`config.mk`:
```
export PLATFORM = asap7
export DESIGN_NAME = xslideaccum_ctrl
export DESIGN_NICKNAME = d
export VERILOG_FILES = /design/src/rtl/xslideaccum_ctrl.sv
export SDC_FILE = /design/constraint.sdc
export NUM_CORES = 1
export LEC_CHECK = 0
export BUFFER_PORTS_ARGS = -buffer_cell BUFx2_ASAP7_75t_R
export CAP_MARGIN = 20
export CORE_MARGIN = 1
export CORE_UTILIZATION = 40
export CORNER = TC
export CTS_CLUSTER_DIAMETER = 15
export DETAILED_ROUTE_END_ITERATION = 12
export PLACE_DENSITY = 0.77
export SETUP_SLACK_MARGIN = 20.0
export SLEW_MARGIN = 20
export SYNTH_ARGS = -nofsm -noshare
export SYNTH_HDL_FRONTEND = slang
export SYNTH_SLANG_ARGS = --single-unit
export TNS_END_PERCENT = 50
```
`constraint.sdc`:
```
# times in ps, capacitances in fF
create_clock -name clk -period 460 [get_ports clk]
set_input_delay 92 -clock clk [delete_from_list [all_inputs] [get_ports clk]]
set_output_delay 92 -clock clk [all_outputs]
set_load 2 [all_outputs]
```
`src/rtl/xslideaccum_ctrl.sv`:
```
// Sequencing controller for a sliding-window accumulator: run start/stop, history clear,
// input gating, and qualification of accumulator sums so only full-window results leave.
module xslideaccum_ctrl #(
  parameter int BWID     = 16,
  parameter int NWINDOWS = 64,
  parameter int AWID     = $clog2(NWINDOWS) + BWID,
  parameter int CWID     = $clog2(NWINDOWS) + 1
) (
  input  logic            clk,
  input  logic            rst,
  input  logic            i_start,
  input  logic            i_stop,
  input  logic [BWID-1:0] iv_data,
  input  logic            i_nd,
  output logic            o_ready,
  output logic [BWID-1:0] ov_acc_data,
  output logic            o_acc_nd,
  output logic            o_acc_rst,
  input  logic [AWID-1:0] iv_acc_sum,
  input  logic            i_acc_dv,
  output logic [AWID-1:0] ov_sum,
  output logic            o_dv,
  output logic [CWID-1:0] ov_fill,
  output logic [2:0]      ov_state
);

  typedef enum logic [2:0] {
    IDLE  = 3'd0,
    CLEAR = 3'd1,
    FILL  = 3'd2,
    RUN   = 3'd3,
    DRAIN = 3'd4
  } state_t;

  localparam logic [CWID-1:0] FULL = CWID'(NWINDOWS);

  state_t          state, state_nxt;
  logic [1:0]      drain_cnt;
  logic            accept;
  logic [CWID-1:0] fill_inc;
  logic            fwd_tag;
  logic [1:0]      tag_pipe;
  logic            emit;

  assign accept   = i_nd & o_ready;
  assign fill_inc = (ov_fill == FULL) ? FULL : ov_fill + 1'b1;
  // A restart in the same cycle as a qualified accumulator result suppresses it too.
  assign emit     = i_acc_dv & tag_pipe[1] & ~i_start;
  assign ov_state = state;

  // NOTE: sequential state uses non-blocking assignments so every register samples pre-edge values.
  always_ff @(posedge clk) begin
    if (rst) state <= IDLE;
    else     state <= state_nxt;
  end

  // NOTE: every comb output gets a default first so no latch is inferred on unlisted paths.
  always_comb begin
    state_nxt = state;
    if (i_start) begin
      state_nxt = CLEAR;
    end else begin
      case (state)
        IDLE:  state_nxt = IDLE;
        CLEAR: state_nxt = FILL;
        FILL: begin
          if (i_stop)                          state_nxt = DRAIN;
          else if (accept && fill_inc == FULL) state_nxt = RUN;
        end
        RUN:   if (i_stop) state_nxt = DRAIN;
        DRAIN: if (drain_cnt == 2'd2) state_nxt = IDLE;
        default: state_nxt = IDLE;
      endcase
    end
  end

  always_comb begin
    o_ready   = 1'b0;
    o_acc_rst = 1'b0;
    case (state)
      CLEAR:     o_acc_rst = 1'b1;
      FILL, RUN: o_ready   = 1'b1;
      default:   ;
    endcase
  end

  always_ff @(posedge clk) begin
    if (rst || state != DRAIN) drain_cnt <= 2'd0;
    else                       drain_cnt <= drain_cnt + 2'd1;
  end

  // Tag marks samples that complete a full window; it rides a pipe matched to the
  // forward register plus the accumulator's 2-clk latency.
  always_ff @(posedge clk) begin
    if (rst) begin
      ov_fill     <= '0;
      o_acc_nd    <= 1'b0;
      ov_acc_data <= '0;
      fwd_tag     <= 1'b0;
      tag_pipe    <= 2'b00;
      o_dv        <= 1'b0;
      ov_sum      <= '0;
    end else begin
      o_acc_nd <= accept;
      if (accept) ov_acc_data <= iv_data;

      if (i_start)     ov_fill <= '0;
      else if (accept) ov_fill <= fill_inc;

      fwd_tag  <= accept & (fill_inc == FULL) & ~i_start;
      tag_pipe <= i_start ? 2'b00 : {tag_pipe[0], fwd_tag};

      o_dv <= emit;
      if (emit) ov_sum <= iv_acc_sum;
    end
  end

endmodule

```
## After elaboration in Yosys (flattened, before gate mapping)

Cells that the tools add are included.
Widths: inputs -> output; s select.

- Register bits after elaboration: 55
- Bits of input ports: 44
- Output and inout bits: 52
- Word-level logic and storage cells: 47

- $add $sub $neg: 2
- Equal/unequal tests: 14
- Multiplexer cells: 9
- Bitwise operators: 6
- Reduce and logical (&&, ||, !) cells: 6

Operators with widths:

| cell | count |
|---|---|
| $eq 7x7->1 const B | 2 |
| $mux 3 | 4 |
| $ne 3x3->1 const B | 4 |
| $pmux 3 s4 | 1 |
| $add 7x1->7 const B | 1 |
| $mux 7 | 1 |
| $eq 3x2->1 const B | 2 |
| $reduce_and 3->1 | 2 |
| $and 1x1->1 | 5 |
| $ne 2x2->1 const B | 2 |
| $ne 4x4->1 const B | 1 |
| $reduce_or 2->1 | 2 |
| $eq 3x1->1 const B | 1 |
| $eq 3x3->1 const B | 1 |
| $mux 1 | 3 |
| $add 2x1->2 const B | 1 |
| $eq 2x2->1 const B | 1 |
| $logic_and 1x1->1 | 1 |
| $logic_or 1x1->1 | 1 |
| $not 1->1 | 1 |

## Logic depth before layout (Yosys ltp)

Gate-level depths: netlist (run 1).

- Depth after elaboration: 9
- Mapped depth: 6
- Gate-level depth less buffers: 4

## Least setup slack after synthesis (run 1)

No wires, ideal clock.

- Kind: input port to flip-flop
- Start: in i_acc_dv
- End: reg ov_sum[13]
- Library setup time: 20.1 ps
- Arrival time: 237.5 ps
- Data required time: 439.9 ps
- Path slack: 202.4 ps
- Cell stages on the path: 6
- Path buffers: 2
- Cells stage by stage: INVx1 -> OR3x1 -> BUFx2 -> BUFx2 -> NAND2x1 -> OA211x2

- Longest elaborated chain between the ends: 2

RTL lines:

| what | RTL line | text |
|---|---|---|
| start, declared | 20 | `input logic i_acc_dv,` |
| $and 1x1->1 (2 in series) | 48 | `assign emit = i_acc_dv & tag_pipe[1] & ~i_start;` |
| end signal, assigned | 114 | `if (emit) ov_sum <= iv_acc_sum;` |
| end, declared | 21 | `output logic [AWID-1:0] ov_sum,` |

No other way between the ends.
A chain may end at the register's enable or synchronous reset.

## Worst setup path after layout (run 1)

- Start: reg state[2] (netlist: ov_state[2])
- End: out o_acc_rst

- Longest elaborated chain between the ends: 2

RTL lines:

| what | RTL line | text |
|---|---|---|
| start, declared | 37 | `state_t state, state_nxt;` |
| start signal, assigned | 54 | `else state <= state_nxt;` |
| $eq 3x1->1 | 80 | `case (state)` |
| $mux 1 | 80 |  |
| end, declared | 18 | `output logic o_acc_rst,` |

No other way between the ends.

==> run_summary.xml, run 1 <==
<?xml version="1.0" encoding="UTF-8"?>
<metrics>
  <group name="synth">
    <metric name="synth_largest_area_cell" unit="">DFFHQNx1</metric>
    <metric name="combinational_family_with_the_most_area_after_synthesis" unit="">simple AND/OR/NAND/NOR gates</metric>
    <metric name="synthMostInstantiatedCell" unit="">DFFHQNx1</metric>
    <metric name="synthFlopType" unit="">DFFHQNx1</metric>
    <metric name="most_numerous_cell_types_in_the_synthesized_netlist" unit="">DFFHQNx1 (55), INVx1 (54), NAND2x1 (42)</metric>
    <metric name="library_cells_used_by_synthesis" unit="">32</metric>
    <metric name="synth_adder_area_share" unit="%">0</metric>
    <metric name="synthesis.area_per_instance" unit="um2">0.130</metric>
    <metric name="synth_top_area_share" unit="%">46.5</metric>
    <metric name="synth_seq_cells" unit="">55</metric>
    <metric name="synth_seq_area_share" unit="%">46.5</metric>
    <metric name="synth_async_sr_flop_share" unit="%">0</metric>
    <metric name="synth_simple_gate_area_share" unit="%">22.2</metric>
    <metric name="synth_nets" unit="">310</metric>
    <metric name="syn-instance-count" unit="">266</metric>
    <metric name="synth.area.top_cells" unit="">DFFHQNx1 (47%), OA211x2 (13%), NAND2x1 (11%), INVx1 (6.9%), BUFx2 (3.0%)</metric>
    <metric name="synthesis.area" unit="um2">34.5</metric>
    <metric name="synth_xor_xnor_area_share" unit="%">1.90</metric>
    <metric name="synth-compound-area-share" unit="%">17.4</metric>
    <metric name="synth.yosys.warnings" unit="">1</metric>
  </group>
  <group name="pwr">
    <metric name="sw_frac_of_total" unit="%">21.6</metric>
    <metric name="max_ir_drop_vdd" unit="mV">1.78</metric>
    <metric name="total_power" unit="mW">0.242</metric>
    <metric name="p_switching" unit="mW">0.0523</metric>
    <metric name="combPwrFrac" unit="%">6.2</metric>
    <metric name="p_leak" unit="nW">42.7</metric>
    <metric name="share_seq_of_total_power" unit="%">58.7</metric>
    <metric name="power_per_cell_area" unit="nW/um2">5630</metric>
    <metric name="share_clk_of_total_power" unit="%">35.0</metric>
    <metric name="internal-power" unit="mW">0.190</metric>
  </group>
  <group name="timing">
    <metric name="tightestPinTransition" unit="ps">211</metric>
    <metric name="fin_crit" unit="ps">302</metric>
    <metric name="post-route-period-util" unit="%">65.6</metric>
    <metric name="timing.clock.skew" unit="ps">5.85</metric>
    <metric name="hold_violations_final" unit="">0</metric>
    <metric name="fmax" unit="MHz">3310</metric>
    <metric name="report.final.slew_viol_count" unit="">0</metric>
    <metric name="finalSetupViolations" unit="">0</metric>
    <metric name="unrepaired_setup_endpoints_after_global_routing" unit="">false</metric>
    <metric name="slew_margin_rel" unit="%">34.0</metric>
    <metric name="timing.setup.tns" unit="ps">0</metric>
  </group>
  <group name="cts">
    <metric name="clock_tree.buffer_depth" unit="">2</metric>
    <metric name="cts_max_level" unit="">2</metric>
    <metric name="resized_after_cts" unit="">0</metric>
    <metric name="cts_hold_buffers" unit="">0</metric>
    <metric name="clockRootBuffer" unit="">BUFx2</metric>
    <metric name="cts.repair_timing.setup_buffer_count" unit="">0</metric>
    <metric name="cts.sink_count" unit="">55</metric>
    <metric name="tritoncts.num_buffers" unit="">5</metric>
    <metric name="clock_latency" unit="ps">58</metric>
    <metric name="cts_tree" unit="">built</metric>
    <metric name="cts.reportedPaths.clkPinSlew" unit="ps">49</metric>
  </group>
  <group name="routing">
    <metric name="drcViolationCount" unit="">0</metric>
    <metric name="detail_route.iter0.violations" unit="">93</metric>
    <metric name="num_vias" unit="">2483</metric>
    <metric name="wl_cell" unit="um">1.52</metric>
    <metric name="drt_pass_1_iters" unit="">2</metric>
    <metric name="wl" unit="um">638</metric>
    <metric name="detail_route.vias_per_cell" unit="">5.90</metric>
    <metric name="ant_nets" unit="">0</metric>
  </group>
  <group name="setup_path">
    <metric name="criticalPathCategory" unit="">flip-flop to primary output</metric>
    <metric name="ff2ff_setup_slack" unit="ps">205</metric>
    <metric name="timing.reg2reg.worst_path_depth" unit="">4</metric>
    <metric name="critical_path_peak_fanout" unit="">7</metric>
    <metric name="worstSetupStartpointType" unit="">flip-flop</metric>
    <metric name="worst_path_largest_cell_delay" unit="ps">88</metric>
    <metric name="crit_chain" unit="">AND3x1 -&gt; BUFx2</metric>
    <metric name="cp-end-kind" unit="">primary output</metric>
    <metric name="timing.critical_path.arrival" unit="ps">210</metric>
    <metric name="slowest_stage" unit="">DFFHQNx1</metric>
    <metric name="crit_required" unit="ps">368</metric>
  </group>
  <group name="finish">
    <metric name="filler_cell_count" unit="">443</metric>
    <metric name="instances_no_fill" unit="">421</metric>
    <metric name="nNetsFinal" unit="">396</metric>
    <metric name="num_antenna_cells" unit="">0</metric>
    <metric name="area_delta_synth_final" unit="%">25.0</metric>
    <metric name="post_route_cells_drive_above_1_share" unit="%">46.5</metric>
    <metric name="final-seq-area" unit="um2">16.0</metric>
    <metric name="multiInputGateArea" unit="um2">14.3</metric>
  </group>
  <group name="global_route">
    <metric name="grt_remaining_overflow" unit="">0</metric>
    <metric name="grt_util_all_layers" unit="%">6.17</metric>
    <metric name="vias_in_the_first_global_route" unit="">2407</metric>
    <metric name="global_route_wire_length_before_repair" unit="um">1030</metric>
    <metric name="pin_count_of_the_biggest_net_entering_global_routing" unit="">46</metric>
  </group>
  <group name="floorplanning">
    <metric name="rows" unit="">34</metric>
    <metric name="die_area" unit="um2">127</metric>
    <metric name="core" unit="um2">84.8</metric>
    <metric name="floorplan.die.width" unit="um">11.3</metric>
    <metric name="floorplan.die.height" unit="um">11.3</metric>
    <metric name="initial_core_utilization" unit="%">40.7</metric>
    <metric name="io_pins" unit="">96</metric>
  </group>
  <group name="min_path">
    <metric name="holdPathStages" unit="">1</metric>
    <metric name="hold_class" unit="">flip-flop to flip-flop</metric>
  </group>
  <group name="outcome">
    <metric name="run_status" unit="">finished clean</metric>
  </group>
  <group name="placement">
    <metric name="place_congestion" unit="">0.528</metric>
    <metric name="numPortBuffers" unit="">95</metric>
    <metric name="detailed_place_hpwl" unit="um">485</metric>
    <metric name="place_inst" unit="">413</metric>
  </group>
  <group name="flow_run">
    <metric name="max-cap-violations" unit="">0</metric>
  </group>
</metrics>
==> power groups by stage <==
stage	registers, mW	clock network [mW]	logic (mW)
final	0.142	0.0850	0.0151
after global routing	0.143	0.0904	0.0159
after global placement	0.149	0	0.0152
after detailed placement	0.149	0	0.0151
after floorplan	0.149	0	0.00737
after CTS	0.142	0.0866	0.0152
==> registers in the layout (all words and copies together), names as in the netlist, 2 cells and up <==
register     cells
drain_cnt        2
ov_acc_data     16
ov_fill          7
ov_state         3
ov_sum          22
tag_pipe         2
==> critical path, delay by kind of cell, from the launching register on <==
kind,cells,cell delay (ps)
buffers and inverters,1,24
DFF,1,88
and+or+nand+nor,1,38
==> final cells by class <==
type / count / area share, %
Clock buffer: 8 / 2.40
Timing Repair Buffer: 98 / 16.7
Multi-Input combinational cell: 135 / 33.2
Inverter: 57 / 5.95
Tap cell: 68 / 4.60
Sequential cell: 55 / 37.2
==> routing by layer <==
metal	track usage [%]	up-vias	routed length, um
M1	-	1024	-
M4	2.97	55	72
M2	14.1	1258	261
M5	2.98	0	48
M3	10.6	146	256
M7	0	-	0
M6	0	0	0
==> through the flow <==
stage	cell area (um2)	hold WS, ps	worst slack [ps]	utilization [%]
floorplan	34.5	48.4	202	-
CTS	43.1	42.5	157	50.8
global placement	42.1	49.4	163	49.6
detailed placement	42.1	49.3	164	49.6
global route	43.1	42.6	148	50.8
finish	43.1	43.1	158	50.8
==> logic make-up (layout without fill, tap and decap cells) <==
group | after synthesis | count (layout)
AOI/OAI and AO/OA | 50 | 50
xor gates and xnor gates | 4 | 4
buffers and inverters | 76 | 163
DFF | 55 | 55
and+or+nand+nor | 81 | 81
==> layout by cell type (no fill, tap or decap), drive strengths merged, types with 2 or more instances in the layout <==
master  count
DFFHQN     55
AOI21       2
OR4         2
OA211      38
NOR2        6
OA21        3
AND2        7
OR3         6
AOI221      2
OAI21       3
XNOR2       3
NAND3       2
AND3        7
NOR3        2
NAND2      42
OR5         2
INV        57
AND4        3
BUF       106
==> worst paths after layout <==
path | startpoint | end
worst max-delay path | ov_state[2] | o_acc_rst
worst min-delay path | tag_pipe[0] | tag_pipe[1]
worst max register to register | ov_fill[2] | ov_fill[6]
worst min register to register | tag_pipe[0] | tag_pipe[1]
Note: power is estimated with default switching activity, not from simulation.
==> run 2: changes to the inputs <==
--- a/config.mk
+++ b/config.mk
@@ -5,6 +5,7 @@
 export SDC_FILE = /design/constraint.sdc
 export NUM_CORES = 1
 export LEC_CHECK = 0
+export ABC_AREA = 1
 export BUFFER_PORTS_ARGS = -buffer_cell BUFx2_ASAP7_75t_R
 export CAP_MARGIN = 20
 export CORE_MARGIN = 1
==> constraint.sdc (replaced) <==
# times in ps, capacitances in fF
create_clock -name clk -period 320 [get_ports clk]
set_input_delay 64 -clock clk [delete_from_list [all_inputs] [get_ports clk]]
set_output_delay 64 -clock clk [all_outputs]
set_load 2 [all_outputs]
==> run 2 against run 1 <==
Effect of this change:
- combinational power grew 89%
- sequential share of layout area shrank 0.67 points
- first-iteration DRC count shrank 62%
- count of clock-buffer cells in the layout shrank 1
- clock power grew 19%
- via count grew 2.5%
- non-clock buffer count shrank 1
- synthesized cell count grew 2.6%
==> run_summary.xml, run 2 <==
<?xml version="1.0" encoding="UTF-8"?>
<metrics>
  <group name="min_path">
    <metric name="hold_class" unit="">primary input to flip-flop</metric>
  </group>
  <group name="timing">
    <metric name="timing.setup.tns" unit="ps">0</metric>
    <metric name="report.final.slew_viol_count" unit="">0</metric>
    <metric name="hold_violations_final" unit="">0</metric>
    <metric name="layout_setup_ws" unit="ps">49.4</metric>
    <metric name="fin_crit" unit="ps">271</metric>
    <metric name="tightestPinTransition" unit="ps">154</metric>
    <metric name="timing.clock.skew" unit="ps">6.16</metric>
    <metric name="unrepaired_setup_endpoints_after_global_routing" unit="">false</metric>
    <metric name="post-route-period-util" unit="%">84.6</metric>
    <metric name="fmax" unit="MHz">3700</metric>
    <metric name="finalSetupViolations" unit="">0</metric>
    <metric name="holdWs" unit="ps">10.9</metric>
    <metric name="slew_margin_rel" unit="%">51.8</metric>
  </group>
  <group name="setup_path">
    <metric name="timing.critical_path.arrival" unit="ps">207</metric>
    <metric name="worstSetupStartpointType" unit="">flip-flop</metric>
    <metric name="slowest_stage" unit="">DFFHQNx1</metric>
    <metric name="criticalPathCategory" unit="">flip-flop to primary output</metric>
    <metric name="cp_num_buf_inv" unit="">2</metric>
    <metric name="cp-end-kind" unit="">primary output</metric>
    <metric name="crit_chain" unit="">INVx1 -&gt; AND3x1 -&gt; BUFx2</metric>
    <metric name="critical-path-top-delay-family" unit="">flip-flops</metric>
    <metric name="crit_required" unit="ps">256</metric>
    <metric name="worst_path_largest_cell_delay" unit="ps">74</metric>
    <metric name="critical_path_peak_fanout" unit="">4</metric>
  </group>
  <group name="floorplanning">
    <metric name="die_area" unit="um2">130</metric>
    <metric name="rows" unit="">34</metric>
    <metric name="core" unit="um2">85.8</metric>
    <metric name="floorplan.die.width" unit="um">11.4</metric>
    <metric name="io_pins" unit="">96</metric>
    <metric name="initial_core_utilization" unit="%">41.3</metric>
    <metric name="floorplan.die.height" unit="um">11.4</metric>
  </group>
  <group name="cts">
    <metric name="tritoncts.num_buffers" unit="">5</metric>
    <metric name="clock_tree.buffer_depth" unit="">2</metric>
    <metric name="cts_tree" unit="">built</metric>
    <metric name="cts_hold_buffers" unit="">0</metric>
    <metric name="cts.sink_count" unit="">55</metric>
    <metric name="cts.reportedPaths.clkPinSlew" unit="ps">47</metric>
    <metric name="clockRootBuffer" unit="">BUFx2</metric>
    <metric name="clock_latency" unit="ps">59</metric>
    <metric name="cts_max_level" unit="">2</metric>
    <metric name="cts.repair_timing.setup_buffer_count" unit="">0</metric>
    <metric name="resized_after_cts" unit="">0</metric>
  </group>
  <group name="synth">
    <metric name="syn-instance-count" unit="">273</metric>
    <metric name="synth_top_area_share" unit="%">45.3</metric>
    <metric name="synth_seq_cells" unit="">55</metric>
    <metric name="synth.area.top_cells" unit="">DFFHQNx1 (45%), OA21x2 (23%), INVx1 (7.0%), NOR2x1 (3.2%), AOI21x1 (2.3%)</metric>
    <metric name="synthMostInstantiatedCell" unit="">OA21x2</metric>
    <metric name="synth.yosys.warnings" unit="">1</metric>
    <metric name="synthFlopType" unit="">DFFHQNx1</metric>
    <metric name="synth_seq_area_share" unit="%">45.3</metric>
    <metric name="synthesis.area_per_instance" unit="um2">0.130</metric>
    <metric name="synth_async_sr_flop_share" unit="%">0</metric>
    <metric name="most_numerous_cell_types_in_the_synthesized_netlist" unit="">OA21x2 (80), INVx1 (57), DFFHQNx1 (55)</metric>
    <metric name="synthesis.area" unit="um2">35.4</metric>
    <metric name="synth_largest_area_cell" unit="">DFFHQNx1</metric>
    <metric name="synth_nets" unit="">317</metric>
    <metric name="library_cells_used_by_synthesis" unit="">25</metric>
  </group>
  <group name="routing">
    <metric name="wl" unit="um">673</metric>
    <metric name="drt_pass_1_iters" unit="">2</metric>
    <metric name="detail_route.iter0.violations" unit="">35</metric>
    <metric name="dr_wl_m3" unit="um">274</metric>
    <metric name="ant_nets" unit="">0</metric>
    <metric name="wl_cell" unit="um">1.55</metric>
    <metric name="num_vias" unit="">2544</metric>
    <metric name="detail_route.vias_per_cell" unit="">5.88</metric>
    <metric name="m4WireLength" unit="um">82</metric>
    <metric name="drcViolationCount" unit="">0</metric>
    <metric name="routedLengthm2" unit="um">280</metric>
  </group>
  <group name="finish">
    <metric name="post_route_cells_drive_above_1_share" unit="%">57.0</metric>
    <metric name="filler_cell_count" unit="">480</metric>
    <metric name="instances_no_fill" unit="">433</metric>
    <metric name="largest_reg_flops" unit="">22</metric>
    <metric name="post-route-cell-area" unit="um2">43.9</metric>
    <metric name="num_antenna_cells" unit="">0</metric>
    <metric name="finalCoreUtilization" unit="%">51.2</metric>
    <metric name="multiInputGateArea" unit="um2">15.2</metric>
    <metric name="area_delta_synth_final" unit="%">23.9</metric>
    <metric name="max_flop_register" unit="">ov_sum</metric>
    <metric name="layout_common_cells" unit="">BUFx2 (100), OA21x2 (80), INVx1 (57)</metric>
    <metric name="final-seq-area" unit="um2">16.0</metric>
    <metric name="layout_commonest_cell" unit="">BUFx2</metric>
    <metric name="nNetsFinal" unit="">408</metric>
    <metric name="top_regs" unit="">ov_sum x22, ov_acc_data x16, ov_fill x7</metric>
  </group>
  <group name="placement">
    <metric name="dpl_worst_slack" unit="ps">69.0</metric>
    <metric name="place_congestion" unit="">0.528</metric>
    <metric name="place_inst" unit="">425</metric>
    <metric name="detailed_place_hpwl" unit="um">523</metric>
    <metric name="placed_cell_area" unit="um2">43.1</metric>
    <metric name="numPortBuffers" unit="">95</metric>
  </group>
  <group name="global_route">
    <metric name="global_route_wire_length_before_repair" unit="um">1120</metric>
    <metric name="grt_util_all_layers" unit="%">6.27</metric>
    <metric name="global_route.usage.m2" unit="%">14.3</metric>
    <metric name="grtUsagem3" unit="%">10.8</metric>
    <metric name="pin_count_of_the_biggest_net_entering_global_routing" unit="">34</metric>
    <metric name="grt_remaining_overflow" unit="">0</metric>
    <metric name="gr-usage-m4" unit="%">3.61</metric>
    <metric name="grt_max_usage_layer" unit="">M2</metric>
    <metric name="vias_in_the_first_global_route" unit="">2448</metric>
  </group>
  <group name="flow_run">
    <metric name="max-cap-violations" unit="">0</metric>
  </group>
  <group name="pwr">
    <metric name="max_ir_drop_vdd" unit="mV">1.99</metric>
    <metric name="p_leak" unit="nW">46.2</metric>
    <metric name="power_per_cell_area" unit="nW/um2">7640</metric>
    <metric name="total_power" unit="mW">0.335</metric>
  </group>
  <group name="outcome">
    <metric name="run_status" unit="">finished clean</metric>
  </group>
</metrics>
-- run 2: cell types whose count changed after synthesis, moves of 7 or more --
cell     change
NAND2x1     -35
OA21x2      +77
BUFx2       -10
OA211x2     -37
NOR2x1       +7
AO21x1       +7
-- run 2: layer usage --
metal | vias to the layer above | share of wire, %
M6 | 0 | 0
M2 | 1307 | 42
M7 | - | 0
M4 | 44 | 12
M5 | 0 | 5.3
M3 | 158 | 41
M1 | 1035 | -
-- run 2: report_power, final --
part           switching, mW  total, mW  internal, mW  leakage [nW]
clock network         0.0644      0.101        0.0362         0.861
logic                 0.0137     0.0286        0.0149          33.3
registers            0.00147      0.206         0.204          12.1
total                 0.0795      0.335         0.256          46.2
-- run 2: final timing paths --
path / slack [ps] / end / cells after the start / startpoint
setup / recovery: 49 / o_acc_rst / 3 / ov_state[0]
hold reg to reg: 45 / tag_pipe[1] / 1 / tag_pipe[0]
setup reg to reg: 70 / ov_fill[5] / 5 / ov_state[1]
hold / removal: 11 / ov_state[0] / 2 / rst
-- run 2: cell families (layout without fill, tap and decap cells) --
logic type / Yosys count / in the layout / share of synthesized area [%]
simple gates: 41 / 41 / 12.0
buf+inv: 74 / 166 / 11.9
flops: 55 / 55 / 45.3
xor+xnor: 6 / 6 / 2.72
compound gates: 97 / 97 / 28.1
-- run 2: cell type report --
type	count	share of cell area, %
tap	68	4.52
clock buffer	7	1.56
sequential	55	36.5
multi-input combinational	144	34.6
timing repair buffer	97	16.3
inverter	61	6.35
clock inverter	1	0.166
